`src/rtl/fetch_pkg.sv`:
```
// Shared constants and types for the instruction fetch queue.
package fetch_pkg;

    localparam logic [31:0] NOP_INSN = 32'h0000_0013;  // addi x0, x0, 0
    localparam logic [31:0] PC_STEP  = 32'd4;

    // IDLE: nothing outstanding; WAIT: result kept; DRAIN: result discarded.
    typedef enum logic [1:0] {IDLE, WAIT, DRAIN} fetch_state_e;

    // Fetch addresses are always word aligned; the low two bits are dropped.
    function automatic logic [31:0] word_align(input logic [31:0] pc);
        return pc & 32'hFFFF_FFFC;
    endfunction

endpackage

```
`src/rtl/fetch_fifo.sv`:
```
// Synchronous prefetch FIFO of {pc, insn} entries. Flush beats push and pop.
module fetch_fifo #(
    parameter int unsigned DEPTH = 4,
    parameter int unsigned WIDTH = 64,
    localparam int unsigned PTR_W = $clog2(DEPTH),
    localparam int unsigned CNT_W = PTR_W + 1
) (
    input  logic             clk,
    input  logic             rst_n,
    input  logic             push,
    input  logic             pop,
    input  logic             flush,
    input  logic [WIDTH-1:0] wdata,
    output logic [WIDTH-1:0] rdata,
    output logic [CNT_W-1:0] count,
    output logic             full,
    output logic             empty
);

    logic [WIDTH-1:0] mem_q [DEPTH];
    logic [PTR_W-1:0] wr_ptr_q;
    logic [PTR_W-1:0] rd_ptr_q;
    logic [CNT_W-1:0] count_q;
    logic             do_push;
    logic             do_pop;

    assign full    = (count_q == CNT_W'(DEPTH));
    assign empty   = (count_q == '0);
    assign do_push = push & ~full;
    assign do_pop  = pop & ~empty;
    assign rdata   = mem_q[rd_ptr_q];
    assign count   = count_q;

    // Pointer and occupancy bookkeeping; pointers wrap naturally at DEPTH.
    always_ff @(posedge clk or negedge rst_n) begin
        if (!rst_n) begin
            wr_ptr_q <= '0;
            rd_ptr_q <= '0;
            count_q  <= '0;
        end else if (flush) begin
            wr_ptr_q <= '0;
            rd_ptr_q <= '0;
            count_q  <= '0;
        end else begin
            if (do_push) wr_ptr_q <= wr_ptr_q + 1'b1;
            if (do_pop)  rd_ptr_q <= rd_ptr_q + 1'b1;
            count_q <= count_q + CNT_W'(do_push) - CNT_W'(do_pop);
        end
    end

    // Entry storage; contents are don't-care while the slot is empty.
    always_ff @(posedge clk) begin
        if (do_push && !flush) mem_q[wr_ptr_q] <= wdata;
    end

endmodule

```
`src/rtl/instr_fetch_queue.sv`:
```
// Instruction fetch stage: issues word fetches over req/ack, buffers returned
// words with their PCs and presents them to the core over valid/ready.
// Define FETCH_PERF_EN to build the fetched/flushed performance counters.
module instr_fetch_queue
    import fetch_pkg::*;
#(
    parameter int unsigned DEPTH    = 4,
    parameter logic [31:0] RESET_PC = 32'h0000_0000
) (
    input  logic        clk,
    input  logic        rst_n,
    input  logic        redirect,
    input  logic [31:0] redirect_pc,
    output logic        imem_req,
    output logic [31:0] imem_addr,
    input  logic        imem_ack,
    input  logic [31:0] imem_rdata,
    output logic        inst_valid,
    input  logic        inst_ready,
    output logic [31:0] inst_out,
    output logic [31:0] inst_pc,
    output logic [31:0] perf_fetched,
    output logic [31:0] perf_flushed
);

    localparam int unsigned CNT_W = $clog2(DEPTH) + 1;

    fetch_state_e     state_q;
    logic [31:0]      fetch_pc_q;
    logic             imem_req_q;
    logic [31:0]      imem_addr_q;
    logic [63:0]      fifo_rdata;
    logic [CNT_W-1:0] fifo_count;
    logic [CNT_W-1:0] count_next;
    logic             fifo_full;
    logic             fifo_empty;
    logic             push;
    logic             pop;
    logic             room;
    logic [31:0]      next_pc;
    logic [31:0]      target_pc;

    assign pop        = inst_ready & ~fifo_empty;
    assign push       = (state_q == WAIT) & imem_ack & ~redirect;
    assign next_pc    = fetch_pc_q + PC_STEP;
    assign target_pc  = word_align(redirect_pc);
    // Occupancy after this cycle's push; another request is safe only below DEPTH.
    assign count_next = fifo_count + CNT_W'(1) - CNT_W'(pop);
    assign room       = (count_next < CNT_W'(DEPTH));

    fetch_fifo #(
        .DEPTH (DEPTH),
        .WIDTH (64)
    ) u_fifo (
        .clk   (clk),
        .rst_n (rst_n),
        .push  (push),
        .pop   (pop),
        .flush (redirect),
        .wdata ({fetch_pc_q, imem_rdata}),
        .rdata (fifo_rdata),
        .count (fifo_count),
        .full  (fifo_full),
        .empty (fifo_empty)
    );

    // Fetch FSM with registered request outputs; a request is never abandoned.
    always_ff @(posedge clk or negedge rst_n) begin
        if (!rst_n) begin
            state_q     <= IDLE;
            fetch_pc_q  <= RESET_PC;
            imem_req_q  <= 1'b0;
            imem_addr_q <= RESET_PC;
        end else begin
            unique case (state_q)
                IDLE: begin
                    if (redirect) begin
                        fetch_pc_q <= target_pc;
                    end else if (!fifo_full) begin
                        imem_req_q  <= 1'b1;
                        imem_addr_q <= fetch_pc_q;
                        state_q     <= WAIT;
                    end
                end
                WAIT: begin
                    if (redirect) begin
                        fetch_pc_q <= target_pc;
                        if (imem_ack) begin
                            imem_req_q <= 1'b0;
                            state_q    <= IDLE;
                        end else begin
                            state_q <= DRAIN;
                        end
                    end else if (imem_ack) begin
                        fetch_pc_q <= next_pc;
                        if (room) begin
                            imem_addr_q <= next_pc;
                        end else begin
                            imem_req_q <= 1'b0;
                            state_q    <= IDLE;
                        end
                    end
                end
                DRAIN: begin
                    if (redirect) fetch_pc_q <= target_pc;
                    if (imem_ack) begin
                        imem_req_q <= 1'b0;
                        state_q    <= IDLE;
                    end
                end
                default: begin
                    imem_req_q <= 1'b0;
                    state_q    <= IDLE;
                end
            endcase
        end
    end

    assign imem_req   = imem_req_q;
    assign imem_addr  = imem_addr_q;
    assign inst_valid = ~fifo_empty;
    assign inst_out   = fifo_empty ? NOP_INSN : fifo_rdata[31:0];
    assign inst_pc    = fifo_empty ? 32'h0 : fifo_rdata[63:32];

`ifdef FETCH_PERF_EN
    logic [31:0] perf_fetched_q;
    logic [31:0] perf_flushed_q;

    // Count accepted words and redirect cycles; both wrap.
    always_ff @(posedge clk or negedge rst_n) begin
        if (!rst_n) begin
            perf_fetched_q <= '0;
            perf_flushed_q <= '0;
        end else begin
            if (push)     perf_fetched_q <= perf_fetched_q + 32'd1;
            if (redirect) perf_flushed_q <= perf_flushed_q + 32'd1;
        end
    end

    assign perf_fetched = perf_fetched_q;
    assign perf_flushed = perf_flushed_q;
`else
    assign perf_fetched = 32'd0;
    assign perf_flushed = 32'd0;
`endif

endmodule

```
`config.mk`:
```
export PLATFORM = ihp-sg13g2
export DESIGN_NAME = instr_fetch_queue
export DESIGN_NICKNAME = d
export VERILOG_FILES = /design/src/rtl/fetch_pkg.sv /design/src/rtl/fetch_fifo.sv /design/src/rtl/instr_fetch_queue.sv
export SDC_FILE = /design/constraint.sdc
export NUM_CORES = 1
export LEC_CHECK = 0
export BUFFER_PORTS_ARGS = -buffer_cell sg13g2_buf_4
export CAP_MARGIN = 20
export CORE_ASPECT_RATIO = 0.7
export CORE_MARGIN = 20
export CORE_UTILIZATION = 52
export CTS_CLUSTER_DIAMETER = 30
export CTS_CLUSTER_SIZE = 8
export DETAILED_ROUTE_END_ITERATION = 16
export PLACE_DENSITY = 0.78
export SLEW_MARGIN = 10
export SYNTH_ARGS = -nofsm -noshare
export SYNTH_HDL_FRONTEND = slang
export SYNTH_SLANG_ARGS = --single-unit
```
`constraint.sdc`:
```
create_clock -name clk -period 1.31 [get_ports clk]
set_input_delay 0.262 -clock clk [delete_from_list [all_inputs] [get_ports clk]]
set_output_delay 0.262 -clock clk [all_outputs]
set_load 0.05 [all_outputs]
```
==> summary.txt <==
Power and ir drop
  – LEAKAGE: 1200 nW
  – Power density over the cells: 986 nW/µm²
  – Maximum vdd drop: 15.2 mV

Setup path
  – WP data required: 1050 ps
  – CP cell instances: buf_8, buf_16, buf_8, mux4_1, nor2b_2, buf_8
  – Worst-path cell with the longest stage delay: dfrbpq_2
  – CP max stage delay: 230 ps
  – CP max FO: 8
  – Arrival time at the worst endpoint: 1260 ps
  – Critical path class: flip-flop to primary output
  – CP bufs+invs: 4
  – Critical Path Start Type: flip-flop
  – Worst path most repeated cell: buf_8
  – Critical path's top delay family: buffers and inverters
  – Endpoint class of the critical path: primary output

Synth
  – Mapped cell area: 28700 µm²
  – Flops & latches, synth: 318
  – Yosys warnings: 1
  – Leading post-synthesis cells by cell area: dfrbpq_1, mux2_1, mux4_1
  – Synth Flop Type: dfrbpq_1
  – Synthesized instance count: 1296
  – Yosys top cell by area: dfrbpq_1
  – Synth Area per Inst: 22.1 µm²
  – Top cell type's share of synthesized area: 54.4%
  – Cell variety after synth: 36
  – Sequential area share after synthesis: 54.4%

STA
  – Slew @ Worst Pin: 292 ps
  – Pins over their slew limit: 0
  – Final setup margin: -210 ps
  – Minimum clock period: 1520 ps
  – Final setup violation count: 206
  – RSZ-0062 raised after global routing: yes
  – FMAX: 0.658 GHz
  – Crit share post-route: 116%
  – Fin Setup TNS: -18230 ps
  – Max-fanout violation count: 1
  – Slew margin rel.: 88.4%
  – Final Hold Fails: 0
  – Clock skew: 12.8 ps

Floorplanning
  – Well-Tap Cells: 0
  – Top Ports: 231
  – Core area: 54000 µm²
  – Die area: 75800 µm²
  – Rows: 51
  – Die X: 321 µm
  – Chip height: 236 µm
  – Starting Density: 53.0%

Placement
  – Post-detail-place hpwl: 44000 µm
  – RD Place Congestion: 0.525
  – Number of port buffers: 160

Clock tree
  – Clk buf depth: 3
  – TritonCTS clock tree: built
  – H-tree depth: 4
  – Worst-skew pair later-pin latency: 320 ps
  – Hold Buf Count CTS: 0
  – TritonCTS buffer count: 92
  – Root Driver: buf_16
  – Clock transition at path regs: 20 ps
  – Clock Sinks: 318

Status
  – Status: complete, but fails checks
  – Failing checks: max-fanout violations, negative setup slack

Min path
  – Worst Hold Class: input port to async pin

Layout
  – Fin nets: 2069
  – Multi-input logic area: 11800 µm²
  – Number of diodes: 0
  – Layout cell share with drive strength beyond 1: 30.0%
  – Area grow syn2layout: 52.0%
  – Fillers: 1640
  – Register Area: 15600 µm²
  – Layout Utilization: 80.6%

Global routing
  – Gr ovfl total: 0
  – Initial antenna violation count: 0
  – Vias in the first global route: 12500
  – First-pass GRT wire length: 91500 µm
  – Pin count of the biggest net entering global routing: 17
  – GRT Total Usage: 10.4%

Drt
  – Antenna Violating Nets Remaining: 0
  – Wire length on Metal2: 37400 µm
  – DRT Pass-1 Iters: 5
  – DRC Markers: 0
  – Via-per-instance ratio: 5.96
  – Metal3 Wirelength: 29100 µm
  – WL Metal4: 2670 µm
  – Vias: 12300
  – Number of DRC markers in iteration 0: 755
  – Routed length per instance: 33.6 µm
  – Routed wire length: 69200 µm
  – Highest metal used: Metal5

Run
  – Max Cap Viol: 0
## cells in the final DEF (no fill, tap or decap), types with 60 or more instances in the layout
cell and count:
buf_1 157, buf_16 159, buf_4 122, buf_8 129, dfrbpq_1 312, mux2_1 237
mux4_1 62, nor2b_2 60, tiehi 248, tielo 68
## state kept, by name, summed over array words and instances (netlist names)
name and cells:
imem_addr 30, state_q 2, u_fifo.count 3, u_fifo.wr_ptr_q 2, u_fifo.mem_q 248, u_fifo.rd_ptr_q 2, imem_req 1, fetch_pc_q 30
## synth_stat cells, types with 23 or more instances
cell type and instances:
dfrbpq_1 318, mux2_1 237, buf_1 126, nor2_1 68, nor2b_1 65, mux4_1 62
a21oi_1 61, o21ai_1 52, buf_2 43, nand2_1 42, xnor2_1 25, nor3_1 24
nand3_1 23
## power breakdown
part           internal (mW)  switching [mW]  total [mW]
registers               17.1            1.25        18.4
clock network           11.8            4.42        16.2
logic                   4.50            3.86        8.35
## metal layers
layer / vias up / GRT usage (%)
Metal1: 6009 / -
Metal2: 5825 / 25.1
Metal3: 440 / 17.1
Metal4: 4 / 0.0403
Metal5: - / 0
## what timing repair did
action | in CTS | in global routing
pin swaps | 27 | 47
resized for setup | 112 | 223
setup buffers | 39 | 69
endpoints found under the hold margin | 0 | 0
setup endpoints to repair | 268 | 340
## path summary, 6_finish.rpt
path | from | endpoint | slack, ps | cells past startpoint
setup / recovery | u_fifo.rd_ptr_q[0] | inst_pc[27] | -210 | 6
max in group asynchronous | rst_n | fetch_pc_q[14] | 700 | 3
min in group clk | imem_rdata[18] | u_fifo.mem_q[3][18] | 160 | 2
setup reg to reg | u_fifo.count[1] | u_fifo.mem_q[1][25] | -110 | 9
hold / removal | rst_n | imem_addr[17] | 150 | 1
hold reg to reg | u_fifo.mem_q[2][61] | u_fifo.mem_q[2][61] | 290 | 2
## logic make-up (layout without fill, tap and decap cells)
family	count (synthesis)	count (layout)	share of synthesized area, %
multiplexers	299	299	23.3
other	2	316	0.0507
XOR/XNOR	32	32	1.62
AO/OA/AOI/OAI	138	138	4.70
buffers and inverters	212	661	6.61
flip-flops	318	318	54.4
AND/OR/NAND/NOR	295	295	9.40
## layout make-up
| type | count | share of cell area (%) |
|---|---|---|
| Clock buffer | 110 | 11.0 |
| Clock inverter | 43 | 0.742 |
| Inverter | 15 | 0.217 |
| Multi-Input combinational cell | 764 | 27.0 |
| Sequential cell | 318 | 35.8 |
| Tie cell | 316 | 5.27 |
| Timing Repair Buffer | 493 | 20.0 |
## stage by stage
step,setup WS (ps),hold slack [ps],power [mW],std cells,cell area (µm²)
floorplan,-22.3,262,23.2,1610,31100
global placement,-191,274,25.3,1809,34500
detailed placement,-199,282,25.6,1809,34500
CTS,-216,108,41.9,2000,40900
global route,-294,99.3,44.1,2059,43500
finish,-210,145,43.0,2059,43500
Power figures use the tool's default switching activity.
